$ cat src/rtl/div_pkg.sv
// Shared types and helpers for the iterative signed divider.
// Latency: n/a (declarations only).
// Backpressure: n/a.
package div_pkg;

  typedef enum logic [1:0] {
    IDLE = 2'd0,
    CALC = 2'd1,
    FIX  = 2'd2
  } state_t;

  localparam int DIV_WIDTH_DEF = 64;

  // Width of a counter that must hold the value 'width' itself.
  function automatic int cnt_w(input int width);
    return $clog2(width + 1);
  endfunction

endpackage

$ cat src/rtl/div_step.sv
// One restoring-division step: shift {rem,quo} left and trial-subtract the divisor.
// Latency: combinational.
// Backpressure: none; evaluated every cycle, used only while the divider is in CALC.
module div_step
  import div_pkg::*;
#(
  parameter int WIDTH = DIV_WIDTH_DEF
) (
  input  logic [WIDTH-1:0] rem,
  input  logic [WIDTH-1:0] quo,
  input  logic [WIDTH-1:0] dvsr,
  output logic [WIDTH-1:0] rem_next,
  output logic [WIDTH-1:0] quo_next
);

  // The shifted partial remainder is WIDTH+1 bits; since rem < dvsr the true
  // difference always fits, so bit WIDTH is exactly the "negative" flag.
  logic [WIDTH:0] trial;

  // Restore (keep shifted rem) on a negative trial, otherwise take the difference.
  always_comb begin
    trial = {rem, quo[WIDTH-1]} - {1'b0, dvsr};
    if (trial[WIDTH]) begin
      rem_next = {rem[WIDTH-2:0], quo[WIDTH-1]};
      quo_next = {quo[WIDTH-2:0], 1'b0};
    end else begin
      rem_next = trial[WIDTH-1:0];
      quo_next = {quo[WIDTH-2:0], 1'b1};
    end
  end

endmodule

$ cat src/rtl/seq_divider.sv
// Iterative signed divider (quotient + remainder), one restoring bit per clock; optional DIV_SIGNED_SEL_EN adds is_signed.
// Latency: done after WIDTH+1 edges from the accepting edge; divide-by-zero / overflow after 1 edge.
// Backpressure: start is ignored while busy (no queuing); caller stalls on busy and collects on the done pulse.
module seq_divider
  import div_pkg::*;
#(
  parameter int WIDTH = DIV_WIDTH_DEF
) (
  input  logic             clk,
  input  logic             rst_n,
  input  logic             start,
`ifdef DIV_SIGNED_SEL_EN
  input  logic             is_signed,
`endif
  input  logic [WIDTH-1:0] dividend,
  input  logic [WIDTH-1:0] divisor,
  output logic [WIDTH-1:0] quotient,
  output logic [WIDTH-1:0] remainder,
  output logic             busy,
  output logic             done,
  output logic             div_by_zero,
  output logic             overflow
);

  localparam int CW = cnt_w(WIDTH);
  localparam logic [WIDTH-1:0] MOST_NEG = {1'b1, {(WIDTH-1){1'b0}}};

  state_t           state, state_next;
  logic [CW-1:0]    cnt;
  logic [WIDTH-1:0] rem, quo, dvsr;
  logic [WIDTH-1:0] rem_step, quo_step;
  logic             neg_q, neg_r;

  logic             sgn;
  logic             dvd_neg, dvs_neg;
  logic [WIDTH-1:0] dvd_mag, dvs_mag;
  logic             is_zero, is_ovf;

`ifdef DIV_SIGNED_SEL_EN
  assign sgn = is_signed;
`else
  assign sgn = 1'b1;
`endif

  // Operand classification and magnitudes, used only on the accepting edge.
  // The most-negative value maps onto itself, which is its correct unsigned magnitude.
  assign dvd_neg = sgn & dividend[WIDTH-1];
  assign dvs_neg = sgn & divisor[WIDTH-1];
  assign dvd_mag = dvd_neg ? (~dividend + 1'b1) : dividend;
  assign dvs_mag = dvs_neg ? (~divisor + 1'b1) : divisor;
  assign is_zero = (divisor == '0);
  assign is_ovf  = sgn && (dividend == MOST_NEG) && (divisor == '1);

  div_step #(.WIDTH(WIDTH)) u_step (
    .rem      (rem),
    .quo      (quo),
    .dvsr     (dvsr),
    .rem_next (rem_step),
    .quo_next (quo_step)
  );

  // State register.
  always_ff @(posedge clk or negedge rst_n) begin
    if (!rst_n) state <= IDLE;
    else        state <= state_next;
  end

  // Next-state: special operands skip the iteration and go straight to FIX.
  always_comb begin
    state_next = state;
    case (state)
      IDLE: if (start) state_next = (is_zero || is_ovf) ? FIX : CALC;
      CALC: if (cnt == CW'(1)) state_next = FIX;
      FIX:  state_next = IDLE;
      default: state_next = IDLE;
    endcase
  end

  // Datapath and registered outputs.
  always_ff @(posedge clk or negedge rst_n) begin
    if (!rst_n) begin
      cnt         <= '0;
      rem         <= '0;
      quo         <= '0;
      dvsr        <= '0;
      neg_q       <= 1'b0;
      neg_r       <= 1'b0;
      quotient    <= '0;
      remainder   <= '0;
      busy        <= 1'b0;
      done        <= 1'b0;
      div_by_zero <= 1'b0;
      overflow    <= 1'b0;
    end else begin
      done <= 1'b0;
      case (state)
        IDLE: begin
          if (start) begin
            busy        <= 1'b1;
            div_by_zero <= is_zero;
            overflow    <= is_ovf && !is_zero;
            dvsr        <= dvs_mag;
            cnt         <= CW'(WIDTH);
            if (is_zero) begin
              // Final values preloaded; FIX must not re-sign them.
              quo   <= '1;
              rem   <= dividend;
              neg_q <= 1'b0;
              neg_r <= 1'b0;
            end else if (is_ovf) begin
              quo   <= dividend;
              rem   <= '0;
              neg_q <= 1'b0;
              neg_r <= 1'b0;
            end else begin
              quo   <= dvd_mag;
              rem   <= '0;
              neg_q <= dvd_neg ^ dvs_neg;
              neg_r <= dvd_neg;
            end
          end
        end
        CALC: begin
          rem <= rem_step;
          quo <= quo_step;
          cnt <= cnt - 1'b1;
        end
        FIX: begin
          // Truncating division: quotient sign from operand signs, remainder follows dividend.
          quotient  <= neg_q ? (~quo + 1'b1) : quo;
          remainder <= neg_r ? (~rem + 1'b1) : rem;
          done      <= 1'b1;
          busy      <= 1'b0;
        end
        default: ;
      endcase
    end
  end

endmodule
$ cat config.mk
export PLATFORM = asap7
export DESIGN_NAME = seq_divider
export DESIGN_NICKNAME = d
export VERILOG_FILES = /design/src/rtl/div_pkg.sv /design/src/rtl/div_step.sv /design/src/rtl/seq_divider.sv
export SDC_FILE = /design/constraint.sdc
export NUM_CORES = 1
export LEC_CHECK = 0
export ABC_CLOCK_PERIOD_IN_PS = 747
export BUFFER_PORTS_ARGS = -buffer_cell BUFx2_ASAP7_75t_R
export CAP_MARGIN = 15
export CORE_AREA = 1 1 28.4 28.6
export CORNER = WC
export CTS_CLUSTER_SIZE = 40
export DETAILED_ROUTE_END_ITERATION = 10
export DIE_AREA = 0 0 29.4 29.6
export PLACE_DENSITY_LB_ADDON = 0.05
export SYNTH_ARGS = -nofsm -noshare
export SYNTH_HDL_FRONTEND = slang
export SYNTH_SLANG_ARGS = --single-unit
$ cat constraint.sdc
# times in ps, capacitances in fF
create_clock -name clk -period 747 [get_ports clk]
set_input_delay 149.4 -clock clk [delete_from_list [all_inputs] [get_ports clk]]
set_output_delay 149.4 -clock clk [all_outputs]
set_load 1 [all_outputs]
### Yosys cells after proc, flatten, opt, wreduce, memory -nomap -nowiden

Index checks and enable logic that the tools add are counted.

| storage, ports and cells | value |
|---|---|
| bits in latches | 0 |
| input port bits | 131 |
| flip-flop bits (word level) | 335 |
| logic and storage cells | 69 |
| memory bits (read-only) | 0 |
| memories | 0 |
| bits in writable memories | 0 |

| cells by class | value |
|---|---|
| muxes and demuxes | 26 |
| divide/modulo/power cells | 0 |
| eq/ne operators | 7 |
| reductions and logical operators | 12 |
| magnitude comparators | 0 |
| $mul | 0 |
| add/subtract/negate cells | 6 |
| shifts and indexed selects | 0 |
| bitwise gates (word level) | 5 |

Operators with widths:

| cell | number |
|---|---|
| two-way mux 64 bit | 10 |
| adder 64 x 1 -> 64 bit, second input constant | 4 |
| inverter 64 bit | 4 |
| one-hot mux 64 bit (2 select lines) | 2 |
| == test 64 bit, second input constant | 2 |
| subtractor 65 x 64 -> 65 bit | 1 |
| logical NOT 64 bit | 1 |
| one-hot mux 7 bit (2 select lines) | 1 |
| AND reduction 2 bit | 4 |
| == test 7 x 1 -> 1 bit, second input constant | 1 |
| two-way mux 1 bit | 7 |
| two-way mux 7 bit | 1 |
| subtractor 7 x 1 -> 7 bit, second input constant | 1 |
| two-way mux 2 bit | 3 |
| != test 2 bit, second input constant | 2 |
| one-hot mux 2 bit (2 select lines) | 1 |
| nonzero test 2 bit | 2 |
| == test 2 x 1 -> 1 bit, second input constant | 1 |
| == test 2 bit, second input constant | 1 |
| logical AND 1 bit | 2 |
| logical NOT 2 bit | 1 |
| one-hot mux 1 bit (2 select lines) | 1 |
| logical NOT 1 bit | 1 |
| logical OR 1 bit | 1 |
| bitwise XOR 1 bit | 1 |

### Logic depth before layout (Yosys ltp)

Gate-level depths: netlist (run 1).

| depth | value |
|---|---|
| depth in word-level cells | 7 |
| mapped depth | 15 |
| mapped depth without buffers | 13 |

### Hierarchy

From an unflattened synthesis (run 1), not the netlist that was laid out.

| unflattened totals | value |
|---|---|
| cell total of the unflattened synthesis | 3681 |
| area total of the unflattened synthesis | 457.112 um^2 |

By module, submodules not included:

| module | seq. area each (um^2) | area each (um^2) | instances | cells an instance |
|---|---|---|---|---|
| seq_divider | 126.992 | 348.826 | 1 | 2662 |
| div_step | 0.000 | 108.286 | 1 | 1019 |

### Worst setup path before layout (run 1)

No wires, ideal clock.

| timing path | value |
|---|---|
| path kind | in2reg |
| start point | in divisor[4] |
| end point | reg dvsr[63] |
| data required time | 707.8 ps |
| setup slack | -59.8 ps |
| arrival time | 767.5 ps |
| cell stages on the path | 10 |
| cell sequence | OR5x1 OR4x1 OR3x2 OR4x1 OR3x1 OR2x2 OR3x1 OR2x2 OR5x1 OAI21x1 |

| between the ends | value |
|---|---|
| longest elaborated chain between the ends | 3 |

RTL lines:

| item | line | RTL |
|---|---|---|
| from (decl) | seq_divider.sv:16 | `input logic [WIDTH-1:0] divisor,` |
| inverter 64 bit | seq_divider.sv:50 | `assign dvs_mag = dvs_neg ? (~divisor + 1'b1) : divisor;` |
| adder 64 x 1 -> 64 bit | seq_divider.sv:50 |  |
| two-way mux 64 bit | seq_divider.sv:50 |  |
| to (signal assigned) | seq_divider.sv:102 | `dvsr <= dvs_mag;` |
| to (decl) | seq_divider.sv:30 | `logic [WIDTH-1:0] rem, quo, dvsr;` |

Every way passes these cells.
A chain may end at the register's enable or synchronous reset.

### Worst setup path after layout (run 1)

| timing path | value |
|---|---|
| start point | reg dvsr[0] |
| end point | reg rem[5] |

| between the ends | value |
|---|---|
| longest elaborated chain between the ends | 3 |

RTL lines:

| item | line | RTL |
|---|---|---|
| subtractor 65 x 64 -> 65 bit | div_step.sv:22 | `trial = {rem, quo[WIDTH-1]} - {1'b0, dvsr};` |
| two-way mux 64 bit | div_step.sv:23 | `if (trial[WIDTH]) begin` |
| one-hot mux 64 bit (2 select lines) | seq_divider.sv:96 | `case (state)` |
| to (signal assigned) | seq_divider.sv:107 | `rem <= dividend;` |
| to (signal assigned) | seq_divider.sv:124 | `rem <= rem_step;` |
| to (decl) | seq_divider.sv:30 |  |

Every way passes these cells.

==> metrics.txt, run 1 <==
syn_area_per_cell roughly 0.13 um2; CTS Buf Count 21; synth cell count leaders 335 x DFFASRHQNx1, 328 x AO21x1, 289 x AND2x2; CP most frequent cell OA21x2; routed wire length 11300 um; Critical Path RT between 800 and 900 ps; cts hold-fix bufs 0; share of cells above drive strength 1 0.444; Synth top area share 0.305; max-slew violation count 0; Die Area 870 um2; Crit. End Element register; vias per inst 8.12; Tot Pwr 0.679 mW; FF-to-FF Start dvsr[0]; DR vias 34145; # H-tree levels 1; die width a little under 30 um; Seq pwr share 0.400; WL/cell 2.68 um; placed cells 4155; violated checks negative setup slack; top-count cell post-synth DFFASRHQNx1; clk slew on worst S/H paths approximately 23 ps; R2R setup slack -10 ps; top post-synthesis cells by area DFFASRHQNx1 31%, XNOR2x2 11%, AO21x1 6.9%, AND2x2 6.1%, OA21x2 5.8%; crit path launch dvsr[0]; HPWL after detailed placement between 9000 and 10000 um; PwrDens around 1400 nW/um2; Synth Flop Type DFFASRHQNx1; Arr. time, crit path 858 ps; Fill cells 4210; clock power share 0.469; Port Buf Inserts 262; Async S/R FF share, synth 1.00; clk sinks around 340; Max VDD drop around 2.2 mV; Rows slightly above 100; Startpoint Class register; Layout area overhead 15.3%; crit path kind register to register; post-synth top area cell DFFASRHQNx1; Total GRT Usage 0.151; synthesis-stage register bit count 335; Final period util 1.01; effective utilization at floorplan 0.558; run status complete, but fails checks; core area 745 um2; Max Cap Violations 0; Sw Pwr 0.193 mW; Fmax achieved approximately 1300 MHz; number of global-route vias before repair ~30000; Pint ~0.48 mW; crit-path leading delay family compound AO/OA/AOI/OAI gates; initial DRC count roughly 970; final setup violation count 28; Tightest Pin Transition between 200 and 300 ps; Clk Latency, worst-skew pair approximately 130 ps; Seq/Total Area, Yosys 0.305; Crit. path cell count 14; Routed Antenna Nets 0; Diodes inserted 0; fin crit period between 700 and 800 ps; Leak between 6000 and 7000 nW; global route overflow 0; gpl congestion 0.641; crit path max-delay cell type DFFASRHQNx1; Post-layout nets about 4100; Relative slew margins 0.103; Final Hold Fails 0; Die Height around 30 um; first-pass GRT wire length 16700 um; final setup margin -9.68 ps; clk buf depth 3; pin count of the biggest net entering global routing 78; delay of the slowest cell on the worst path slightly above 90 ps; final std cells w/o fill between 4000 and 5000; unrepaired setup endpoints after global routing yes; Buf/Inv on CP 2; unique cell type count in the Yosys netlist 43; TritonCTS clock tree done; Root Driver BUFx8; Combinational Power Share 0.131; # IOs about 260; CP cell instances INVx1 > AND2x2 > FAx1 > MAJx2 > OA211x2 > OA21x2 > OR2x2 > AOI221x1 > OAI21x1 > XNOR2x2 > BUFx6f > AND4x1 > OR3x1 > OA21x2; class of the tightest hold or removal check input pin to async pin; DRC 0; switching share of power 0.285; cell area after synthesis between 400 and 500 um2; Synth Warn # 1; clk_skew between 15 and 20 ps; FF-to-FF End rem[5]; Mapped Cells roughly 3200; r2r worst-path depth 14; DRT Pass-1 Iters 5; worst-path fanout max 21
[cell families after synthesis]
family / share of synthesized area
flops: 0.305
simple gates: 0.221
xor+xnor: 0.142
fa+ha+maj: 0.00775
compound gates: 0.260
buf+inv: 0.0637
other cells: 0.000105
[layout make-up]
class                           count  area (um2)  share of cell area
Clock inverter                      6       0.437            0.000912
Sequential cell                   335         127               0.265
Tie cell                          335        14.7              0.0306
Tap cell                          253        7.38              0.0154
Clock buffer                       31        7.73              0.0161
Inverter                          264        11.6              0.0242
Timing Repair Buffer              612        47.1              0.0982
Multi-Input combinational cell   2368         263               0.550
[worst max-delay path by stage]
stage                           to  slack, ps
after floorplan           dvsr[63]        -51
after global placement     quo[56]        -35
after detailed placement   rem[55]        -39
after CTS                  rem[40]         -4
after global routing        rem[7]        -25
final                       rem[5]        -10
[cell usage in the layout, fill, tap and decap left out, drive strengths merged, types with 20 or more instances in the layout]
cell type	instances
AND2	289
AND3	158
AND4	97
AND5	25
AO21	328
AO22	20
AO221	95
AOI21	33
AOI211	41
BUF	643
DFFASRHQN	335
INV	270
MAJ	23
NAND2	127
NOR2	46
OA21	235
OA211	67
OAI21	91
OR2	72
OR3	146
OR4	28
TIEHI	335
XNOR2	283
XOR2	87
[layer usage]
layer	routed length, um	vias to the layer above	global-route usage
M1	-	12304	-
M4	1670	293	0.0382
M2	4040	18743	0.382
M5	357	2	0.0287
M7	0	-	0
M3	5210	2803	0.294
M6	0	0	0
[repair_timing]
item | in CTS | in global routing
setup endpoints to repair | 37 | 60
cloned | 1 | 0
setup buffers | 4 | 7
resized for setup | 4 | 14
pin swaps | 2 | 11
[power groups by stage]
stage,Combinational (mW),Sequential (mW),Clock [mW]
CTS,0.0881,0.272,0.320
floorplan,0.0510,0.278,0
global route,0.0931,0.271,0.334
detailed placement,0.0879,0.278,0
global placement,0.0874,0.278,0
finish,0.0889,0.272,0.319
[through the flow]
stage / cell area [um2] / TNS [ps] / utilization / worst slack [ps] / hold WS, ps
after CTS: 478 / -13.9 / 0.642 / -3.86 / 29.3
after floorplan: 432 / -1560 / - / -51.4 / 86.9
final: 479 / -102 / 0.643 / -9.68 / 19.8
after detailed placement: 469 / -3475 / 0.630 / -38.9 / 92.9
after global routing: 479 / -620 / 0.643 / -24.8 / 18.9
after global placement: 469 / -2739 / 0.630 / -34.9 / 91.2
[flip-flops by register name, summed over array words and instances, names as in the netlist, 2 cells and up]
register and count:
quo 64, state 2, dvsr 64, rem 64
cnt 7, remainder 64, quotient 64
No activity file was read; power rests on OpenSTA's default activity.
==> inputs of run 2 (changes only) <==
--- a/config.mk
+++ b/config.mk
@@ -5,14 +5,15 @@
 export SDC_FILE = /design/constraint.sdc
 export NUM_CORES = 1
 export LEC_CHECK = 0
-export ABC_CLOCK_PERIOD_IN_PS = 747
+export ABC_CLOCK_PERIOD_IN_PS = 850
 export BUFFER_PORTS_ARGS = -buffer_cell BUFx2_ASAP7_75t_R
 export CAP_MARGIN = 15
-export CORE_AREA = 1 1 28.4 28.6
+export CORE_AREA = 1 1 27.5 27.7
 export CORNER = WC
+export CTS_BUF_LIST = BUFx2_ASAP7_75t_R
 export CTS_CLUSTER_SIZE = 40
 export DETAILED_ROUTE_END_ITERATION = 10
-export DIE_AREA = 0 0 29.4 29.6
+export DIE_AREA = 0 0 28.5 28.7
 export PLACE_DENSITY_LB_ADDON = 0.05
 export SYNTH_ARGS = -nofsm -noshare
 export SYNTH_HDL_FRONTEND = slang
==> constraint.sdc (replaced) <==
# times in ps, capacitances in fF
create_clock -name clk -period 850 [get_ports clk]
set_input_delay 170 -clock clk [delete_from_list [all_inputs] [get_ports clk]]
set_output_delay 170 -clock clk [all_outputs]
set_load 1 [all_outputs]
==> run 2 against run 1 <==
The flow now finishes without violations. Non-clock buffer count down 233. Utilization increased by 1.2 points. Design area shrank 4.3%. Global-route usage increased by 0.15 points. Clock power shrank 33%. Routed wire length fell by 4.5%. Sequential cell count is the same. Sequential share of layout area rose by 1.2 points. Critical path type unchanged.
==> metrics.txt, run 2 (same netlist as run 1, synthesis figures left out) <==
run status finished, final reports clean (was complete, but fails checks); Final Hold Fails 0 (unchanged); Die Area 818 um2 (was 870 um2); fin crit period 822 ps (was 757 ps); routed wire length 10800 um (was 11300 um); Rows 98 (was 101); number of global-route vias before repair 28674 (was 29656); effective utilization at floorplan 0.594 (was 0.558); CTS Buf Count 58 (was 21); Crit. End Element register (unchanged); # IOs 263 (unchanged); # H-tree levels 2 (was 1); Combinational Power Share 0.143 (was 0.131); gpl congestion 0.643 (was 0.641); Max VDD drop 0.753 mV (was 2.25 mV); DRT Pass-1 Iters 4 (was 5); switching share of power 0.331 (was 0.285); post_cts resized 0 (was 4); Port Buf Inserts 262 (unchanged); final setup margin 28.0 ps (was -9.68 ps); Leak 6160 nW (was 6720 nW); dpl ws 5.16 ps (was -38.9 ps); DR vias 33025 (was 34145); Critical Path RT 1014 ps (was 848 ps); Pint 0.346 mW (was 0.479 mW); Startpoint Class register (unchanged); first-pass GRT wire length 16100 um (was 16700 um); clk sinks 335 (unchanged); Fmax achieved 1220 MHz (was 1320 MHz); Tot Pwr 0.525 mW (was 0.679 mW); post-CTS setup buffers 0 (was 4); Tightest Pin Transition 288 ps (was 287 ps); Final Cell Area 459 um2 (was 479 um2); Seq pwr share 0.451 (was 0.400); worst-path fanout max 7 (was 21); Post-layout nets 3872 (was 4069); vias per inst 8.21 (was 8.12); Total GRT Usage 0.153 (was 0.151); HPWL after detailed placement 8600 um (was 9130 um); Die Height 28.7 um (was 29.6 um); Routed Antenna Nets 0 (unchanged); Arr. time, crit path 986 ps (was 858 ps); crit path kind register to register (unchanged); clock power share 0.406 (was 0.469); global route overflow 0 (unchanged); Root Driver BUFx2 (was BUFx8); PwrDens 1150 nW/um2 (was 1420 nW/um2); TritonCTS clock tree done (unchanged); class of the tightest hold or removal check input pin to async pin (unchanged); Clk Latency, worst-skew pair 182 ps (was 135 ps); share of cells above drive strength 1 0.416 (was 0.444); Max Cap Violations 0 (unchanged); cts hold-fix bufs 1 (was 0); Fill cells 3891 (was 4210); final setup violation count 0 (was 28); pin count of the biggest net entering global routing 87 (was 78); most frequent cells in the layout 431 x BUFx2, 335 x DFFASRHQNx1, 335 x TIEHIx1 (was 558 x BUFx2, 335 x DFFASRHQNx1, 335 x TIEHIx1); DRC 0 (unchanged); Final period util 0.967 (was 1.01); most common cell after layout, fill and taps aside BUFx2 (unchanged); sum of negative setup slack 0 ps (was -102 ps); initial DRC count 892 (was 969); max-slew violation count 0 (unchanged); Area after DPL 452 um2 (was 469 um2); Sw Pwr 0.174 mW (was 0.193 mW); WL/cell 2.68 um (about the same); r2r worst-path depth 11 (was 14); clk buf depth 3 (unchanged); unrepaired setup endpoints after global routing no (was yes); Layout area overhead 10.3% (was 15.3%); clk slew on worst S/H paths 44 ps (was 23 ps); die width 28.5 um (was 29.4 um); core area 700 um2 (was 745 um2); clk_skew 22.7 ps (was 15.0 ps); Diodes inserted 0 (unchanged); Relative slew margins 0.101 (was 0.103)
[run 2: final cells by class]
| type | instances | area [um2] | area share |
|---|---|---|---|
| repair buffers | 379 | 29.0 | 0.0633 |
| well taps | 246 | 7.17 | 0.0156 |
| inverters | 264 | 11.6 | 0.0253 |
| flip-flops and latches | 335 | 127 | 0.277 |
| multi-input cells | 2367 | 262 | 0.572 |
| clock inverters | 16 | 1.02 | 0.00223 |
| tie cells | 335 | 14.7 | 0.0319 |
| clock buffers | 81 | 5.90 | 0.0129 |
[run 2: worst max-delay path, stage by stage (launching register included)]
cell and delay (ps):
DFFASRHQNx1 137, AND5x1 98, AND5x1 88, AND3x4 58
AND4x2 66, AND3x1 55, AND2x2 49, AND5x1 72
AO21x1 41, AND2x2 39, XNOR2x2 59, OA21x2 38
[run 2: power groups by stage]
stage | Combinational [mW] | Sequential (mW) | Clock, mW
5_1_grt | 0.0790 | 0.237 | 0.228
6_report | 0.0754 | 0.237 | 0.213
3_3_place_gp | 0.0740 | 0.244 | 0
3_5_place_dp | 0.0744 | 0.244 | 0
4_1_cts | 0.0746 | 0.237 | 0.214
2_1_floorplan | 0.0453 | 0.244 | 0
[run 2: final timing paths]
kind                       slack, ps         from             to
setup / recovery                  28       rem[4]  remainder[56]
hold / removal                    26        rst_n    quotient[6]
setup reg to reg                  28       rem[4]  remainder[56]
hold reg to reg                   93      quo[41]        quo[41]
max in group asynchronous        580        rst_n       dvsr[18]
min in group clk                  35  divisor[49]       dvsr[49]
[run 2: per-stage QoR]
stage	hold WS, ps	instances	utilization
3_3_place_gp	91.0	3925	0.645
2_1_floorplan	86.9	3505	-
6_report	26.1	4023	0.655
4_1_cts	21.7	4023	0.655
5_1_grt	3.26	4023	0.655
3_5_place_dp	92.1	3925	0.645
[run 2: layer usage]
| layer | vias up | wire length (um) | track usage |
|---|---|---|---|
| M1 | 11935 | - | - |
| M2 | 18020 | 3870 | 0.383 |
| M3 | 2732 | 4960 | 0.294 |
| M4 | 334 | 1480 | 0.0355 |
| M5 | 4 | 466 | 0.0405 |
| M6 | 0 | 2 | 0 |
| M7 | - | 0 | 0 |
==> inputs of run 3 (changes only) <==
--- a/config.mk
+++ b/config.mk
@@ -8,12 +8,12 @@
 export ABC_CLOCK_PERIOD_IN_PS = 850
 export BUFFER_PORTS_ARGS = -buffer_cell BUFx2_ASAP7_75t_R
 export CAP_MARGIN = 15
-export CORE_AREA = 1 1 27.5 27.7
+export CORE_AREA = 1 1 23.4 32.5
 export CORNER = WC
 export CTS_BUF_LIST = BUFx2_ASAP7_75t_R
 export CTS_CLUSTER_SIZE = 40
 export DETAILED_ROUTE_END_ITERATION = 10
-export DIE_AREA = 0 0 28.5 28.7
+export DIE_AREA = 0 0 24.4 33.5
 export PLACE_DENSITY_LB_ADDON = 0.05
 export SYNTH_ARGS = -nofsm -noshare
 export SYNTH_HDL_FRONTEND = slang
==> run 3 against run 2 <==
Worst hold slack gained 3.9 ps. Critical path depth grew 1. Clock power is essentially flat. Critical path type unchanged.
==> metrics.txt, run 3 (same netlist as run 1, synthesis figures left out) <==
Tightest Pin Transition 277 ps (was 288 ps); Port Buf Inserts 262 (unchanged); Root Driver BUFx2 (unchanged); Leak 6170 nW (was 6160 nW); Rows 116 (was 98); Clk Latency, worst-skew pair 186 ps (was 182 ps); Relative slew margins 0.135 (was 0.101); number of global-route vias before repair 29199 (was 28674); vias per inst 8.15 (was 8.21); # IOs 263 (unchanged); Routed Antenna Nets 0 (unchanged); fin crit period 802 ps (was 822 ps); CP most frequent cell OA211x2 (was AND5x1); sum of negative setup slack 0 ps (unchanged); max-slew violation count 0 (unchanged); DRC 0 (unchanged); HPWL after detailed placement 8560 um (was 8600 um); unrepaired setup endpoints after global routing no (unchanged); Critical Path RT 993 ps (was 1014 ps); Fill cells 3978 (was 3891); most frequent cells in the layout 440 x BUFx2, 335 x DFFASRHQNx1, 335 x TIEHIx1 (was 431 x BUFx2, 335 x DFFASRHQNx1, 335 x TIEHIx1); share of cells above drive strength 1 0.419 (was 0.416); worst-path fanout max 6 (was 7); clock power share 0.409 (was 0.406); run status finished, final reports clean (unchanged); M3 wire len 5230 um (was 4960 um); WL/cell 2.65 um (was 2.68 um); Buf/Inv on CP 2 (was 0); die width 24.4 um (was 28.5 um); effective utilization at floorplan 0.594 (about the same); first-pass GRT wire length 15900 um (was 16100 um); Die Height 33.5 um (was 28.7 um); # H-tree levels 2 (unchanged); gpl congestion 0.636 (was 0.643); crit-path leading delay family compound AO/OA/AOI/OAI gates (was simple AND/OR/NAND/NOR gates); Final period util 0.943 (was 0.967); Layout area overhead 10.5% (was 10.3%); CP cell instances BUFx2 > INVx1 > OA211x2 > OA31x2 > OA211x2 > OR3x1 > AO21x1 > AO211x2 > AO211x2 > OA211x2 > XNOR2x2 > AO221x1 (was AND5x1 > AND5x1 > AND3x4 > AND4x2 > AND3x1 > AND2x2 > AND5x1 > AO21x1 > AND2x2 > XNOR2x2 > OA21x2); Fmax achieved 1250 MHz (was 1220 MHz); WL M2 3570 um (was 3870 um); initial DRC count 949 (was 892); most common cell after layout, fill and taps aside BUFx2 (unchanged); pin count of the biggest net entering global routing 74 (was 87); routed wire length 10700 um (was 10800 um); final hold slack 30.0 ps (was 26.1 ps); PwrDens 1150 nW/um2 (about the same); Diodes inserted 0 (unchanged); DR vias 32833 (was 33025); clk_skew 24.6 ps (was 22.7 ps); clk slew on worst S/H paths 47 ps (was 44 ps); crit path max-delay cell type DFFASRHQNx1 (unchanged); Pint 0.343 mW (was 0.346 mW); Die Area 817 um2 (was 818 um2); M4 Wirelength 1360 um (was 1480 um); Crit. End Element register (unchanged); Post-layout nets 3885 (was 3872); CTS Buf Count 56 (was 58); Arr. time, crit path 944 ps (was 986 ps); Seq. cell area 127 um2 (unchanged); Final Hold Fails 0 (unchanged); Startpoint Class register (unchanged); post-CTS setup buffers 0 (unchanged); Max VDD drop 0.545 mV (was 0.753 mV); Total GRT Usage 0.154 (was 0.153); final setup violation count 0 (unchanged); class of the tightest hold or removal check input pin to register (was input pin to async pin); Sw Pwr 0.179 mW (was 0.174 mW); TritonCTS clock tree done (unchanged); Combinational Power Share 0.143 (about the same); clk sinks 335 (unchanged); Seq pwr share 0.448 (was 0.451); Max Cap Violations 0 (unchanged); clk buf depth 3 (unchanged); multi-input logic area 262 um2 (unchanged); global route overflow 0 (unchanged); Tot Pwr 0.528 mW (was 0.525 mW); core area 700 um2 (about the same); DRT Pass-1 Iters 4 (unchanged); switching share of power 0.339 (was 0.331); delay of the slowest cell on the worst path 117 ps (was 137 ps); crit path kind register to register (unchanged)
==> run 3: metal layers <==
layer / part of all wire / up-vias / GRT usage
M7: 0 / - / 0
M6: 0.00056 / 0 / 0
M2: 0.33 / 18124 / 0.354
M1: - / 11968 / -
M5: 0.047 / 8 / 0.0461
M4: 0.13 / 288 / 0.0356
M3: 0.49 / 2445 / 0.317
==> run 3: worst min-delay path, cell delays in order <==
cell,delay (ps)
BUFx2,30
AOI211x1,20
AOI211x1,17
==> run 3: power groups by stage <==
| stage | clock network [mW] | logic, mW | registers (mW) |
|---|---|---|---|
| after global placement | 0 | 0.0742 | 0.244 |
| after detailed placement | 0 | 0.0747 | 0.244 |
| after CTS | 0.217 | 0.0749 | 0.237 |
| after floorplan | 0 | 0.0453 | 0.244 |
| final | 0.216 | 0.0756 | 0.237 |
| after global routing | 0.232 | 0.0794 | 0.236 |
==> run 3: final timing paths <==
check                             from           end  depth (start not counted)  slack [ps]
min in group asynchronous        rst_n  quotient[11]                          3          43
hold reg to reg                quo[41]       quo[41]                          1          92
setup / recovery                rem[0]       rem[57]                         12          48
hold / removal             divisor[49]      dvsr[49]                          3          30
max in group asynchronous        rst_n       rem[59]                          4         552
setup reg to reg                rem[0]       rem[57]                         12          48
==> run 3: stage by stage <==
stage	setup slack [ps]	util	cell area, um2	std cells
2_1_floorplan	22.6	-	430	3505
3_3_place_gp	15.0	0.646	452	3925
3_5_place_dp	8.85	0.646	452	3925
4_1_cts	55.2	0.656	459	4028
5_1_grt	33.4	0.656	459	4029
6_report	48.1	0.656	459	4029
==> run 3: layout make-up <==
| cell class | instances | area share |
|---|---|---|
| Multi-Input combinational cell | 2367 | 0.571 |
| Sequential cell | 335 | 0.276 |
| Timing Repair Buffer | 394 | 0.0652 |
| Tie cell | 335 | 0.0319 |
| Inverter | 264 | 0.0253 |
| Tap cell | 232 | 0.0147 |
| Clock buffer | 75 | 0.0119 |
| Clock inverter | 27 | 0.00359 |
==> run 3: what timing repair did <==
item                      4_1_cts  5_1_grt
hold buffers                    1        1
resized for setup               0        0
hold endpoints to repair       15        2
